[config.mk]
export PLATFORM = ihp-sg13g2
export DESIGN_NAME = sent_rx_frame
export DESIGN_NICKNAME = d
export VERILOG_FILES = /design/src/rtl/sent_pkg.sv /design/src/rtl/sent_crc4_nibble.sv /design/src/rtl/sent_rx_frame.sv
export SDC_FILE = /design/constraint.sdc
export NUM_CORES = 1
export LEC_CHECK = 0
export BUFFER_PORTS_ARGS = -buffer_cell sg13g2_buf_2
export CAP_MARGIN = 20
export CORE_UTILIZATION = 56
export CTS_CLUSTER_DIAMETER = 150
export CTS_CLUSTER_SIZE = 4
export DETAILED_ROUTE_END_ITERATION = 8
export PLACE_DENSITY = 0.76
export REMOVE_ABC_BUFFERS = 1
export SETUP_SLACK_MARGIN = 0.02
export SLEW_MARGIN = 40
export SYNTH_ARGS = -nofsm -noshare
export SYNTH_HDL_FRONTEND = slang
export SYNTH_SLANG_ARGS = --single-unit
[constraint.sdc]
create_clock -name clk -period 2.3 [get_ports clk]
set_input_delay 0.115 -clock clk [delete_from_list [all_inputs] [get_ports clk]]
set_output_delay 0.115 -clock clk [all_outputs]
set_load 0.05 [all_outputs]
[src/rtl/sent_pkg.sv]
// Shared constants, FSM state encodings and the CRC4 lookup table for the SENT receiver.
package sent_pkg;

  localparam logic [7:0] SYNC_TICKS    = 8'd56;
  localparam logic [7:0] NIB_MIN_TICKS = 8'd12;
  localparam logic [7:0] NIB_MAX_TICKS = 8'd27;
  localparam logic [7:0] SAT_TICKS     = 8'd255;

  localparam logic [1:0] ST_HUNT   = 2'd0;
  localparam logic [1:0] ST_STATUS = 2'd1;
  localparam logic [1:0] ST_DATA   = 2'd2;
  localparam logic [1:0] ST_CRC    = 2'd3;

  function automatic logic [3:0] crc4_table(input logic [3:0] idx);
    case (idx)
      4'd0:  crc4_table = 4'd0;
      4'd1:  crc4_table = 4'd13;
      4'd2:  crc4_table = 4'd7;
      4'd3:  crc4_table = 4'd10;
      4'd4:  crc4_table = 4'd14;
      4'd5:  crc4_table = 4'd3;
      4'd6:  crc4_table = 4'd9;
      4'd7:  crc4_table = 4'd4;
      4'd8:  crc4_table = 4'd1;
      4'd9:  crc4_table = 4'd12;
      4'd10: crc4_table = 4'd6;
      4'd11: crc4_table = 4'd11;
      4'd12: crc4_table = 4'd15;
      4'd13: crc4_table = 4'd2;
      4'd14: crc4_table = 4'd8;
      4'd15: crc4_table = 4'd5;
    endcase
  endfunction

endpackage

[src/rtl/sent_crc4_nibble.sv]
// One nibble-serial step of the SENT CRC4; augment applies the trailing zero-nibble step.
module sent_crc4_nibble
  import sent_pkg::*;
(
  input  logic [3:0] crc,
  input  logic [3:0] nibble,
  input  logic       augment,
  output logic [3:0] crc_next
);

  always_comb begin
    crc_next = crc4_table(crc);
    if (!augment) crc_next = crc_next ^ nibble;
  end

endmodule

[src/rtl/sent_rx_frame.sv]
// SENT fast-channel receiver: measures fall-to-fall intervals in ticks, decodes
// sync/status/data/CRC nibbles and flags the frame as valid, CRC-bad or malformed.
module sent_rx_frame
  import sent_pkg::*;
#(
  parameter int         CLK_PER_TICK = 300,
  parameter int         DATA_NIBBLES = 6,
  parameter int         SYNC_TOL     = 1,
  parameter logic [3:0] CRC_SEED     = 4'b0101
) (
  input  logic                      clk,
  input  logic                      reset,
  input  logic                      sent_in,
  output logic                      frame_valid,
  output logic                      crc_err,
  output logic                      frame_err,
  output logic [3:0]                status,
  output logic [4*DATA_NIBBLES-1:0] data,
  output logic [3:0]                crc_rx
);

  localparam int              PW         = $clog2(CLK_PER_TICK);
  localparam logic [PW-1:0]   PRESC_HALF = PW'(CLK_PER_TICK / 2);
  localparam logic [PW-1:0]   PRESC_FULL = PW'(CLK_PER_TICK - 1);
  localparam logic [PW-1:0]   PRESC_ONE  = PW'(1);
  localparam logic [7:0]      SYNC_LO    = 8'(int'(SYNC_TICKS) - SYNC_TOL);
  localparam logic [7:0]      SYNC_HI    = 8'(int'(SYNC_TICKS) + SYNC_TOL);
  localparam logic [2:0]      LAST_IDX   = 3'(DATA_NIBBLES - 1);

  logic                      sync1, sync2, prev, fall;
  logic [PW-1:0]             presc;
  logic [7:0]                ticks, ticks_now;
  logic                      is_sync, is_nib;
  logic [3:0]                nib_val;
  logic [1:0]                state;
  logic [2:0]                idx;
  logic [3:0]                crc_q, crc_step, status_sh, crc_sh;
  logic [4*DATA_NIBBLES-1:0] data_sh;
  logic                      done;

  always_ff @(posedge clk) begin
    if (!reset) begin
      sync1 <= 1'b1;
      sync2 <= 1'b1;
      prev  <= 1'b1;
    end else begin
      sync1 <= sent_in;
      sync2 <= sync1;
      prev  <= sync2;
    end
  end

  assign fall = prev & ~sync2;

  // The half-tick preload makes the count at the next fall round to the nearest tick;
  // ticks_now includes the increment landing on the sampling edge itself.
  always_comb begin
    ticks_now = ticks;
    if (presc == PRESC_ONE && ticks != SAT_TICKS) ticks_now = ticks + 8'd1;
    is_sync = (ticks_now >= SYNC_LO) && (ticks_now <= SYNC_HI);
    is_nib  = (ticks_now >= NIB_MIN_TICKS) && (ticks_now <= NIB_MAX_TICKS);
    nib_val = 4'(ticks_now - NIB_MIN_TICKS);
  end

  always_ff @(posedge clk) begin
    if (!reset || fall) begin
      presc <= PRESC_HALF;
      ticks <= 8'd0;
    end else begin
      ticks <= ticks_now;
      presc <= (presc == '0) ? PRESC_FULL : presc - PRESC_ONE;
    end
  end

  sent_crc4_nibble u_crc (
    .crc      (crc_q),
    .nibble   (nib_val),
    .augment  (state == ST_CRC),
    .crc_next (crc_step)
  );

  // A sync seen mid-frame is reused as the start of the next frame.
  always_ff @(posedge clk) begin
    if (!reset) begin
      state     <= ST_HUNT;
      idx       <= 3'd0;
      crc_q     <= 4'd0;
      status_sh <= 4'd0;
      crc_sh    <= 4'd0;
      data_sh   <= '0;
      done      <= 1'b0;
      frame_err <= 1'b0;
    end else begin
      done      <= 1'b0;
      frame_err <= 1'b0;
      if (fall) begin
        if (state == ST_HUNT) begin
          if (is_sync) state <= ST_STATUS;
        end else if (is_sync) begin
          frame_err <= 1'b1;
          state     <= ST_STATUS;
        end else if (!is_nib) begin
          frame_err <= 1'b1;
          state     <= ST_HUNT;
        end else begin
          case (state)
            ST_STATUS: begin
              status_sh <= nib_val;
              idx       <= 3'd0;
              crc_q     <= CRC_SEED;
              state     <= ST_DATA;
            end
            ST_DATA: begin
              data_sh[4*(DATA_NIBBLES-1-int'(idx)) +: 4] <= nib_val;
              crc_q <= crc_step;
              idx   <= idx + 3'd1;
              if (idx == LAST_IDX) state <= ST_CRC;
            end
            default: begin
              crc_sh <= nib_val;
              crc_q  <= crc_step;
              done   <= 1'b1;
              state  <= ST_HUNT;
            end
          endcase
        end
      end else if (state != ST_HUNT && ticks == SAT_TICKS) begin
        frame_err <= 1'b1;
        state     <= ST_HUNT;
      end
    end
  end

  always_ff @(posedge clk) begin
    if (!reset) begin
      frame_valid <= 1'b0;
      crc_err     <= 1'b0;
      status      <= 4'd0;
      data        <= '0;
      crc_rx      <= 4'd0;
    end else begin
      frame_valid <= 1'b0;
      crc_err     <= 1'b0;
      if (done) begin
        status      <= status_sh;
        data        <= data_sh;
        crc_rx      <= crc_sh;
        frame_valid <= (crc_q == crc_sh);
        crc_err     <= (crc_q != crc_sh);
      end
    end
  end

endmodule

* After elaboration in Yosys (flattened, before gate mapping)
Memories as Yosys holds them, arrays and structs flattened. A register that Yosys moved wholly into a read port is not among the register bits. Index checks and enable logic that the tools add are counted.
Storage, ports and cells: output and inout bits 35, logic and storage cells 95, register bits 97, memories 1, memory bits (read-only) 64
Memory list:
- (no name shown) | depth 16, width 4, rd ports 1, clocked after Yosys merged registers in 1, write ports 0, RTL line sent_pkg.sv:15 | case (idx)
Operators by class: reductions and logical operators 21, shift operators 2, $add $sub $neg 6, equality and inequality tests 11, magnitude comparators 4, bitwise operators 9, muxes and demuxes 22
Operators with widths (count):
- $neg A6 Y33 | 1
- $shift A4 B33 Y24 const A | 1
- $shiftx A4 B33 Y24 | 1
- $bwmux W24 | 1
- $reduce_and A5 Y1 | 4
- $mux W4 | 4
- $mux W2 | 7
- $eq A9 B1 Y1 const B | 1
- $logic_not A9 Y1 | 1
- $mux W9 | 1
- $sub A9 B1 Y9 const B | 1
- $add A8 B1 Y8 const B | 1
- $eq A8 B8 Y1 const B | 1
- $ge A8 B4 Y1 const B | 1
- $ge A8 B6 Y1 const B | 1
- $le A8 B5 Y1 const B | 1
- $le A8 B6 Y1 const B | 1
- $mux W8 | 1
- $ne A8 B8 Y1 const B | 1
- $not A1 Y1 | 7
- $mux W1 | 6
- $pmux W3 S2 | 1
- $reduce_bool A2 Y1 | 3
- $ne A5 B5 Y1 const B | 1
- 21 further kinds | 26

* Longest topological paths before layout
Gate-level depths: netlist of run 1.
depth after elaboration 9, depth in mapped cells 12, gate-level depth less buffers 9

* Cells and area by module
From an unflattened synthesis of run 1, not the netlist that was laid out.
Second synthesis, totals: cells, all modules 518, area, all modules 8825.2 µm²
By module, submodules not included:
- sent_rx_frame | area each 8658.2 µm², instances 1, cells an instance 505
- sent_crc4_nibble | area each 166.9 µm², instances 1, cells an instance 13

* Worst setup path before layout of run 1
No wires, ideal clock.
kind reg-to-reg, start point register ticks[3], end point register with a tool-made name, path buffers 3, data arrival time 1.619 ns, data required time 2.172 ns, setup time 0.128 ns, cell stages (with the launch flop) 13, path slack 0.553 ns, cells stage by stage dfrbpq_1 buf_8 nand4_1 nor4_2 a22oi_1 or4_1 buf_4 nand2_1 and3_1 buf_1 mux2_1 mux2_1 o21ai_1
RTL lines:
- start, declared | RTL line sent_rx_frame.sv:32 | logic [7:0] ticks, ticks_now;
- start signal, assigned | RTL line sent_rx_frame.sv:70 | ticks <= ticks_now;

==> results of run 1 <==
-- power breakdown --
part	switching, µW	internal [µW]
logic	58.8	25.2
clock network	431	540
registers	8.78	2380
-- logic make-up (layout without fill, tap and decap cells) --
kind of cell	Yosys count	in the layout	share of synthesized area
multiplexers	7	7	0.01404
other	1	101	0.0008024
buffers and inverters	52	116	0.04794
AO/OA/AOI/OAI	100	100	0.1019
XOR/XNOR	21	21	0.03370
AND/OR/NAND/NOR	256	256	0.2546
flip-flops	101	101	0.5470
-- registers in the layout (all words and copies together) (netlist names), 3 cells and up, named ones only --
signal     flops
data          24
data_sh       24
presc          9
ticks          8
crc_q          4
crc_rx         4
crc_sh         4
status         4
status_sh      4
idx            3
-- routing by layer --
layer	vias to the layer above	GRT usage	part of all wire
Metal1	2102	-	-
Metal5	-	0	0.00042
Metal3	117	0.1099	0.40
Metal4	4	0.005003	0.053
Metal2	1691	0.2070	0.55
-- area by class of cell --
type / instances / area share
clock buffers: 17 / 0.03734
tie cells: 101 / 0.06985
repair buffers: 78 / 0.06207
flip-flops and latches: 101 / 0.4715
multi-input cells: 384 / 0.3484
clock inverters: 11 / 0.005705
inverters: 10 / 0.005187
-- cell usage after synthesis (10+ instances only) --
master | count | area (µm²)
sg13g2_a21oi_1 | 66 | 598.8
sg13g2_and2_1 | 12 | 108.9
sg13g2_buf_1 | 34 | 246.8
sg13g2_dfrbpq_1 | 101 | 4948
sg13g2_inv_1 | 10 | 54.43
sg13g2_nand2_1 | 76 | 551.6
sg13g2_nand2b_1 | 48 | 435.5
sg13g2_nand3_1 | 15 | 136.1
sg13g2_nor2_1 | 38 | 275.8
sg13g2_nor3_1 | 16 | 145.2
sg13g2_o21ai_1 | 29 | 263.1
sg13g2_xnor2_1 | 14 | 203.2
-- path summary, 6_finish.rpt --
check | slack [ns] | end | cells past startpoint
setup / recovery | 0.20 | register | 10
hold / removal | 0.28 | sync2 | 1
setup reg to reg | 0.20 | register | 10
hold reg to reg | 0.28 | sync2 | 1
-- worst max-delay path: cells and delay by family (launching register included) --
family / cells / cell delay, ns
AO/OA/AOI/OAI: 2 / 0.34
XOR/XNOR: 1 / 0.11
buffers and inverters: 1 / 0.19
flip-flops: 1 / 0.23
multiplexers: 1 / 0.18
AND/OR/NAND/NOR: 5 / 0.95
-- through the flow --
step | hold slack [ns] | instances | total power (µW) | setup slack (ns)
floorplan | 0.1883 | 596 | 2469 | 0.2669
CTS | 0.2882 | 702 | 3459 | 0.2162
finish | 0.2801 | 702 | 3443 | 0.1950
detailed placement | 0.2758 | 672 | 2492 | 0.2559
global route | 0.2891 | 702 | 3539 | 0.06566
global placement | 0.2639 | 672 | 2490 | 0.3535
-- what timing repair did --
item / in CTS / in global routing
resized for setup: 0 / 0
hold buffers: 2 / 0
hold endpoints to repair: 2 / 0
==> impl_metrics.env, run 1 <==
export IMPL_run_status="finished with violations"
export IMPL_violations="max-fanout violations"
export IMPL_clock_tree_buffer_depth=2
export IMPL_worstPathArrival_ns=2.33
export IMPL_layout_area_overhead_vs_synth_pct=16.03
export IMPL_dr_total_vias=3914
export IMPL_most_frequent_cells_in_the_layout="101 x sg13g2_dfrbpq_1, 101 x sg13g2_tiehi, 76 x sg13g2_nand2_1"
export IMPL_p_leak_uw=0.3755
export IMPL_post_cts_setup_buffer_count=0
export IMPL_worstPathCellList="or4_1, nor2_1, a221oi_1, or4_1, buf_1, o21ai_1, nor2_1, or2_1, xnor2_1, mux2_1"
export IMPL_multi_input_area_um2=3656
export IMPL_slew_headroom=0.8229
export IMPL_worst_hold_startpoint="sync1"
export IMPL_routed_via_density=5.575
export IMPL_rows=33
export IMPL_max_fanout_violation_count=1
export IMPL_timing_hold_worst_class="reg2reg"
export IMPL_fp_coreArea_um2=15810
export IMPL_antenna_violations_before_repair=0
export IMPL_clock_skew_final_ns=0.003288
export IMPL_tritoncts_clock_tree="done"
export IMPL_setup_tns_final_ns=0
export IMPL_first_pass_iters=4
export IMPL_wire_per_inst_um=20.47
export IMPL_clk_root_buffer_cell="sg13g2_buf_4"
export IMPL_timing_worst_slew_pin_value_ns=0.4441
export IMPL_peakVddDrop_mv=10.99
export IMPL_place_port_buffers=37
export IMPL_report_final_hold_viol_count=0
export IMPL_place_congestion=0.4545
export IMPL_regToRegStartpoint="presc[8]"
export IMPL_htree_levels=4
export IMPL_floorplan_die_height_um=162.1
export IMPL_design_die_area_um2=26270
export IMPL_first_iter_violations=217
export IMPL_clock_sinks=101
export IMPL_boundaryPins=38
export IMPL_power_per_cell_area_nw_per_um2=328.1
export IMPL_post_dp_cell_area_um2=10010
export IMPL_timing_final_setup_violations=0
export IMPL_total_grt_usage=0.07751
export IMPL_num_nets_final=696
export IMPL_finish_instance_area_um2=10490
export IMPL_ff_latch_area_um2=4948
export IMPL_number_of_pins_exceeding_their_max_slew_limit_in_the_final_report=0
export IMPL_synth_cell_types=34
export IMPL_detailroute_wirelength_metal4_um=758
export IMPL_syn_area_per_cell_um2=16.81
export IMPL_crit_type="reg2reg"
export IMPL_ys_seq_elements=101
export IMPL_syn_area_um2=9045
export IMPL_tritoncts_num_buffers=17
export IMPL_starting_density=0.5722
export IMPL_clkLatencyLatePin_ns=0.34
export IMPL_insertedDiodeCount=0
export IMPL_drt_total_wl_mm=14.37
export IMPL_detail_route_antenna_nets=0
export IMPL_drive_gt1_frac=0.08974
export IMPL_startpoint_type="register"
export IMPL_synth_flop_cell="sg13g2_dfrbpq_1"
export IMPL_timing_critical_path_slowest_cell_delay_ns=0.30
export IMPL_final_util=0.6639
export IMPL_timing_fmax_ghz=0.4751
export IMPL_timing_critical_path_required_ns=2.53
export IMPL_place_hpwl_mm=10.95
export IMPL_post_synthesis_cells=538
export IMPL_finalWorstPathRequiredPeriod_ns=2.105
export IMPL_clkSlewWorstSetupHoldPaths_ns=0.04
export IMPL_layout_filler_cells=797
export IMPL_grt_start_max_net_pins=17
export IMPL_yosysSeqAreaShare=0.5470
export IMPL_cp_startpoint="presc[8]"
export IMPL_synth_yosys_warnings=1
export IMPL_worst_setup_path_end_kind="register"
export IMPL_crit_path_max_fanout=8
export IMPL_grt_pass1_vias=3990
export IMPL_critical_path_slowest_cell="sg13g2_or4_1"
export IMPL_rsz0062_at_grt="false"
export IMPL_grt_first_pass_wirelength_mm=23.88
export IMPL_length_of_routed_metal3_wiring_mm=5.698
export IMPL_metal2_length_mm=7.907
export IMPL_dieWidth_um=162.1
export IMPL_congestion_overflow_gr=0
export IMPL_tapcells_inserted=0
export IMPL_route_detailed_drc=0
export IMPL_maxCapViolCount=0
export IMPL_fin_crit_sh=0.9152
No activity file was read; power rests on OpenSTA's default activity.
==> run 2: changes to the inputs <==
--- a/config.mk
+++ b/config.mk
@@ -7,11 +7,11 @@
 export LEC_CHECK = 0
 export BUFFER_PORTS_ARGS = -buffer_cell sg13g2_buf_2
 export CAP_MARGIN = 20
-export CORE_UTILIZATION = 56
+export CORE_UTILIZATION = 52
 export CTS_CLUSTER_DIAMETER = 150
 export CTS_CLUSTER_SIZE = 4
 export DETAILED_ROUTE_END_ITERATION = 8
-export PLACE_DENSITY = 0.76
+export PLACE_DENSITY = 0.71
 export REMOVE_ABC_BUFFERS = 1
 export SETUP_SLACK_MARGIN = 0.02
 export SLEW_MARGIN = 40
==> run 2 against run 1 <==
Effect of this change: the run still ends with max-fanout violations unresolved; power barely moved; non-clock buffer count did not move; sequential power barely moved; largest power group unchanged.
==> impl_metrics.env, run 2 (synthesis gave the netlist of run 1 again) <==
export IMPL_run_status="finished with violations"
export IMPL_violations="max-fanout violations"
export IMPL_maxCapViolCount=0
export IMPL_place_hpwl_mm=10.97
export IMPL_dr_total_vias=3962
export IMPL_fin_ws_ns=0.2135
export IMPL_setup_tns_final_ns=0
export IMPL_worst_setup_path_end_kind="register"
export IMPL_timing_hold_worst_class="in2reg"
export IMPL_tritoncts_num_buffers=17
export IMPL_clkSlewWorstSetupHoldPaths_ns=0.04
export IMPL_drt_total_wl_mm=14.41
export IMPL_congestion_overflow_gr=0
export IMPL_crit_type="reg2reg"
export IMPL_clock_skew_final_ns=0.004831
export IMPL_comb_power_share=0.024
export IMPL_clk_root_buffer_cell="sg13g2_buf_4"
export IMPL_cp_top_family="simple AND/OR/NAND/NOR gates"
export IMPL_startpoint_type="register"
export IMPL_total_grt_usage=0.07289
export IMPL_fin_crit_sh=0.9072
export IMPL_regToRegStartpoint="presc[8]"
export IMPL_wire_per_inst_um=20.52
export IMPL_grt_pass1_vias=3978
export IMPL_htree_levels=4
export IMPL_groute_layer_metal2_usage=0.1919
export IMPL_route_detailed_drc=0
export IMPL_netSwitchingPower_uw=498.5
export IMPL_rows=34
export IMPL_clkLatencyLatePin_ns=0.34
export IMPL_power_report_internal_total_uw=2942
export IMPL_power_sequential_fraction=0.694
export IMPL_timing_critical_path_slowest_cell_delay_ns=0.31
export IMPL_timing_fmax_ghz=0.4793
export IMPL_grt_start_max_net_pins=17
export IMPL_report_final_hold_viol_count=0
export IMPL_num_nets_final=696
export IMPL_clock_sinks=101
export IMPL_timing_final_setup_violations=0
export IMPL_grtUsagemetal3=0.1091
export IMPL_power_per_cell_area_nw_per_um2=328.2
export IMPL_timing_worst_slew_pin_value_ns=0.5180
export IMPL_cp_startpoint="presc[8]"
export IMPL_dieWidth_um=166.9
export IMPL_floorplan_die_height_um=166.9
export IMPL_worstPathCellList="or4_1, nor3_2, a22oi_1, or4_1, buf_1, o21ai_1, nor2_1, or2_1, xnor2_1, mux2_1"
export IMPL_tapcells_inserted=0
export IMPL_first_pass_iters=4
export IMPL_critical_path_buf_inv_count=1
export IMPL_routed_via_density=5.644
export IMPL_global_route_peak_usage_layer="Metal2"
export IMPL_layout_area_overhead_vs_synth_pct=15.93
export IMPL_tritoncts_clock_tree="done"
export IMPL_boundaryPins=38
export IMPL_clock_tree_buffer_depth=2
export IMPL_post_cts_setup_buffer_count=0
export IMPL_finalWorstPathRequiredPeriod_ns=2.087
export IMPL_critical_path_slowest_cell="sg13g2_or4_1"
export IMPL_placement_setup_worst_slack_ns=0.2445
export IMPL_design_die_area_um2=27850
export IMPL_power_share_switching=0.1449
export IMPL_detail_route_antenna_nets=0
export IMPL_crit_path_max_fanout=8
export IMPL_first_iter_violations=202
export IMPL_drive_gt1_frac=0.08974
export IMPL_slew_headroom=0.7934
export IMPL_place_port_buffers=37
export IMPL_grt_metal4_usage=0.0006543
export IMPL_max_fanout_violation_count=1
export IMPL_r2r_slack_ns=0.21
export IMPL_rsz0062_at_grt="false"
export IMPL_grt_first_pass_wirelength_mm=23.98
export IMPL_place_congestion=0.4681
export IMPL_starting_density=0.5351
export IMPL_fp_coreArea_um2=16900
export IMPL_p_leak_uw=0.4389
export IMPL_most_frequent_cells_in_the_layout="101 x sg13g2_dfrbpq_1, 101 x sg13g2_tiehi, 76 x sg13g2_nand2_1"
export IMPL_antenna_violations_before_repair=0
export IMPL_cts_resized_gates=0
export IMPL_number_of_pins_exceeding_their_max_slew_limit_in_the_final_report=0
export IMPL_reg_largest_list="data: 24 flops, data_sh: 24 flops, presc: 9 flops"
export IMPL_timing_critical_path_required_ns=2.52
export IMPL_peakVddDrop_mv=5.003
export IMPL_power_clock_fraction=0.282
export IMPL_insertedDiodeCount=0
export IMPL_hold_fix_buffers_at_cts=1
export IMPL_worst_hold_startpoint="reset"
export IMPL_layout_filler_cells=896
export IMPL_worstPathArrival_ns=2.31
export IMPL_path_common_cell="sg13g2_or4_1"
[run 2: layout make-up]
cell class | count | area [µm²] | share of cell area
repair buffers | 78 | 642.3 | 0.06126
clock buffers | 17 | 391.9 | 0.03738
tie cells | 101 | 733.0 | 0.06991
multi-input cells | 384 | 3656 | 0.3487
inverters | 10 | 54.43 | 0.005191
clock inverters | 11 | 59.88 | 0.005710
flip-flops and latches | 101 | 4948 | 0.4719
[run 2: power by group through the flow]
| stage | Sequential [µW] | Combinational (µW) | Clock [µW] |
|---|---|---|---|
| floorplan | 2410 | 54.8 | 0 |
| global placement | 2410 | 77.3 | 0 |
| detailed placement | 2410 | 78.3 | 0 |
| CTS | 2390 | 79.8 | 1000 |
| global route | 2390 | 94.9 | 1070 |
| finish | 2390 | 82.4 | 971 |
[run 2: through the flow]
step / area, µm² / cells / hold slack [ns] / util / total power, µW
after floorplan: 9391 / 596 / 0.1883 / - / 2469
after global routing: 10490 / 702 / 0.05454 / 0.6203 / 3550
after CTS: 10490 / 702 / 0.05169 / 0.6203 / 3469
final: 10490 / 702 / 0.06420 / 0.6203 / 3441
after global placement: 10020 / 673 / 0.2658 / 0.5926 / 2491
after detailed placement: 10020 / 673 / 0.2786 / 0.5926 / 2493
[run 2: worst min-delay path, delay by kind of cell]
family,cells,cell delay (ns)
buffers and inverters,1,0.07
AND/OR/NAND/NOR,2,0.18
[run 2: metal layers]
layer | wire, µm | part of all wire
Metal5 | 0 | 0
Metal4 | 486 | 0.034
Metal3 | 6212 | 0.43
Metal2 | 7710 | 0.54
[run 2: worst paths after layout]
check                  end  depth (start not counted)
setup / recovery  register                         10
hold / removal    presc[0]                          3
setup reg to reg  register                         10
hold reg to reg       prev                          1
==> run 3: changes to the inputs <==
--- a/config.mk
+++ b/config.mk
@@ -7,11 +7,13 @@
 export LEC_CHECK = 0
 export BUFFER_PORTS_ARGS = -buffer_cell sg13g2_buf_2
 export CAP_MARGIN = 20
-export CORE_UTILIZATION = 52
+export CELL_PAD_IN_SITES_DETAIL_PLACEMENT = 1
+export CELL_PAD_IN_SITES_GLOBAL_PLACEMENT = 1
+export CORE_UTILIZATION = 48
 export CTS_CLUSTER_DIAMETER = 150
 export CTS_CLUSTER_SIZE = 4
 export DETAILED_ROUTE_END_ITERATION = 8
-export PLACE_DENSITY = 0.71
+export PLACE_DENSITY = 0.79
 export REMOVE_ABC_BUFFERS = 1
 export SETUP_SLACK_MARGIN = 0.02
 export SLEW_MARGIN = 40
==> run 3 against run 2 <==
Effect of this change: the run still ends with max-fanout violations unresolved; critical path type unchanged; clock-buffer cell count unchanged; cell count increased by 0.43%; sequential power about the same; global-route usage increased by 0.49 points; sequential share of layout area decreased by 0.15 points; first-iteration DRC count increased by 14%; flip-flop and latch count unchanged; combinational power increased by 4.2%; register-to-register slack got worse by 0.03 ns; worst setup slack got worse by 0.029 ns.
==> impl_metrics.env, run 3 (synthesis gave the netlist of run 1 again) <==
export IMPL_run_status="finished with violations"
export IMPL_violations="max-fanout violations"
export IMPL_route_detailed_drc=0
export IMPL_cp_startpoint="presc[8]"
export IMPL_first_iter_violations=230
export IMPL_power_share_switching=0.1512
export IMPL_htree_levels=4
export IMPL_clkSlewWorstSetupHoldPaths_ns=0.04
export IMPL_timing_final_setup_violations=0
export IMPL_hold_path_depth=1
export IMPL_startpoint_type="register"
export IMPL_boundaryPins=38
export IMPL_worst_setup_path_end_kind="register"
export IMPL_layout_area_overhead_vs_synth_pct=16.29
export IMPL_most_frequent_cells_in_the_layout="101 x sg13g2_dfrbpq_1, 101 x sg13g2_tiehi, 76 x sg13g2_nand2_1"
export IMPL_detailroute_wirelength_metal4_um=366
export IMPL_layout_filler_cells=1215
export IMPL_cts_resized_gates=0
export IMPL_congestion_overflow_gr=0
export IMPL_clock_tree_buffer_depth=2
export IMPL_clk_root_buffer_cell="sg13g2_buf_4"
export IMPL_metal2_length_mm=9.512
export IMPL_tritoncts_num_buffers=17
export IMPL_detail_route_antenna_nets=0
export IMPL_crit_path_max_fanout=8
export IMPL_tritoncts_clock_tree="done"
export IMPL_grt_first_pass_wirelength_mm=26.87
export IMPL_clock_sinks=101
export IMPL_p_leak_uw=0.4474
export IMPL_dieWidth_um=172.3
export IMPL_timing_fmax_ghz=0.4727
export IMPL_floorplan_die_height_um=172.3
export IMPL_number_of_pins_exceeding_their_max_slew_limit_in_the_final_report=0
export IMPL_finalWorstPathRequiredPeriod_ns=2.115
export IMPL_antenna_violations_before_repair=0
export IMPL_rows=35
export IMPL_power_per_cell_area_nw_per_um2=329.7
export IMPL_regToRegStartpoint="presc[8]"
export IMPL_worstRegToRegCells=10
export IMPL_reg_largest_list="data: 24 flops, data_sh: 24 flops, presc: 9 flops"
export IMPL_slew_headroom=0.8228
export IMPL_clock_skew_final_ns=0.01112
export IMPL_worst_hold_startpoint="sync1"
export IMPL_timing_critical_path_required_ns=2.51
export IMPL_timing_worst_slew_pin_value_ns=0.4443
export IMPL_peakVddDrop_mv=11.02
export IMPL_r2r_slack_ns=0.18
export IMPL_clkLatencyLatePin_ns=0.34
export IMPL_fp_coreArea_um2=18100
export IMPL_tapcells_inserted=0
export IMPL_drt_total_wl_mm=16.33
export IMPL_length_of_routed_metal3_wiring_mm=6.451
export IMPL_grt_pass1_vias=4235
export IMPL_grt_start_max_net_pins=17
export IMPL_total_grt_usage=0.07777
export IMPL_insertedDiodeCount=0
export IMPL_starting_density=0.4997
export IMPL_netSwitchingPower_uw=524.4
export IMPL_setup_tns_final_ns=0
export IMPL_fin_crit_sh=0.9197
export IMPL_rsz0062_at_grt="false"
export IMPL_timing_hold_worst_class="reg2reg"
export IMPL_place_congestion=0.4516
export IMPL_routed_via_density=5.606
export IMPL_comb_power_share=0.025
export IMPL_power_sequential_fraction=0.689
export IMPL_design_die_area_um2=29680
export IMPL_maxCapViolCount=0
export IMPL_place_hpwl_mm=12.36
export IMPL_num_nets_final=699
export IMPL_post_dp_cell_area_um2=10010
export IMPL_finish_instance_area_um2=10520
export IMPL_power_report_internal_total_uw=2943
export IMPL_report_final_hold_viol_count=0
export IMPL_power_clock_fraction=0.287
export IMPL_wire_per_inst_um=23.16
export IMPL_crit_type="reg2reg"
export IMPL_max_fanout_violation_count=1
export IMPL_first_pass_iters=4
export IMPL_drive_gt1_frac=0.09078
export IMPL_place_port_buffers=37
export IMPL_worstPathArrival_ns=2.32
export IMPL_dr_total_vias=3952
==> run 3: critical path, cell delays in order, from the launching register on <==
cell and delay, ns:
sg13g2_dfrbpq_1 0.22, sg13g2_or4_1 0.28, sg13g2_nor2_1 0.14, sg13g2_a221oi_1 0.14, sg13g2_or4_1 0.31, sg13g2_buf_1 0.19
sg13g2_o21ai_1 0.22, sg13g2_nand2b_1 0.15, sg13g2_mux2_1 0.15, sg13g2_mux2_1 0.12, sg13g2_o21ai_1 0.07
==> run 3: power groups by stage <==
stage	clock network, µW	logic (µW)	registers, µW
2_1_floorplan	0	54.8	2410
3_3_place_gp	0	78.2	2410
3_5_place_dp	0	79.7	2420
4_1_cts	1020	82.3	2390
5_1_grt	1090	99.0	2390
6_report	994	85.9	2390
==> run 3: metrics by stage <==
step / power [µW] / hold WS, ns / setup WS, ns / util / cells
4_1_cts: 3492 / 0.2812 / 0.1836 / 0.5799 / 702
3_5_place_dp: 2495 / 0.2688 / 0.2014 / 0.5531 / 672
5_1_grt: 3576 / 0.2960 / 0.03641 / 0.5812 / 705
6_report: 3468 / 0.2803 / 0.1846 / 0.5812 / 705
2_1_floorplan: 2469 / 0.1883 / 0.2669 / - / 596
3_3_place_gp: 2493 / 0.2715 / 0.3503 / 0.5531 / 672
==> run 3: final cells by class <==
class	count	area [µm²]	area share
inverter	10	54.43	0.005175
multi-input combinational	384	3656	0.3476
tie	101	733.0	0.06969
sequential	101	4948	0.4704
clock buffer	17	391.9	0.03726
clock inverter	11	59.88	0.005693
timing repair buffer	81	675.0	0.06417
==> run 3: worst min-delay path by stage <==
stage / slack, ns / to
CTS: 0.28 / sync2
global route: 0.30 / sync2
global placement: 0.27 / sync2
detailed placement: 0.27 / sync2
finish: 0.28 / sync2
floorplan: 0.19 / prev
==> run 3: routing by layer <==
metal	share of wire	vias to the layer above	track usage
Metal5	0	-	0
Metal4	0.022	0	0.001840
Metal3	0.40	66	0.1099
Metal2	0.58	1779	0.2104
Metal1	-	2107	-
==> run 3: repair_timing <==
item / CTS / global route
hold endpoints to repair: 3 / 0
setup buffers: 0 / 3
setup endpoints to repair: 0 / 6
hold buffers: 2 / 0
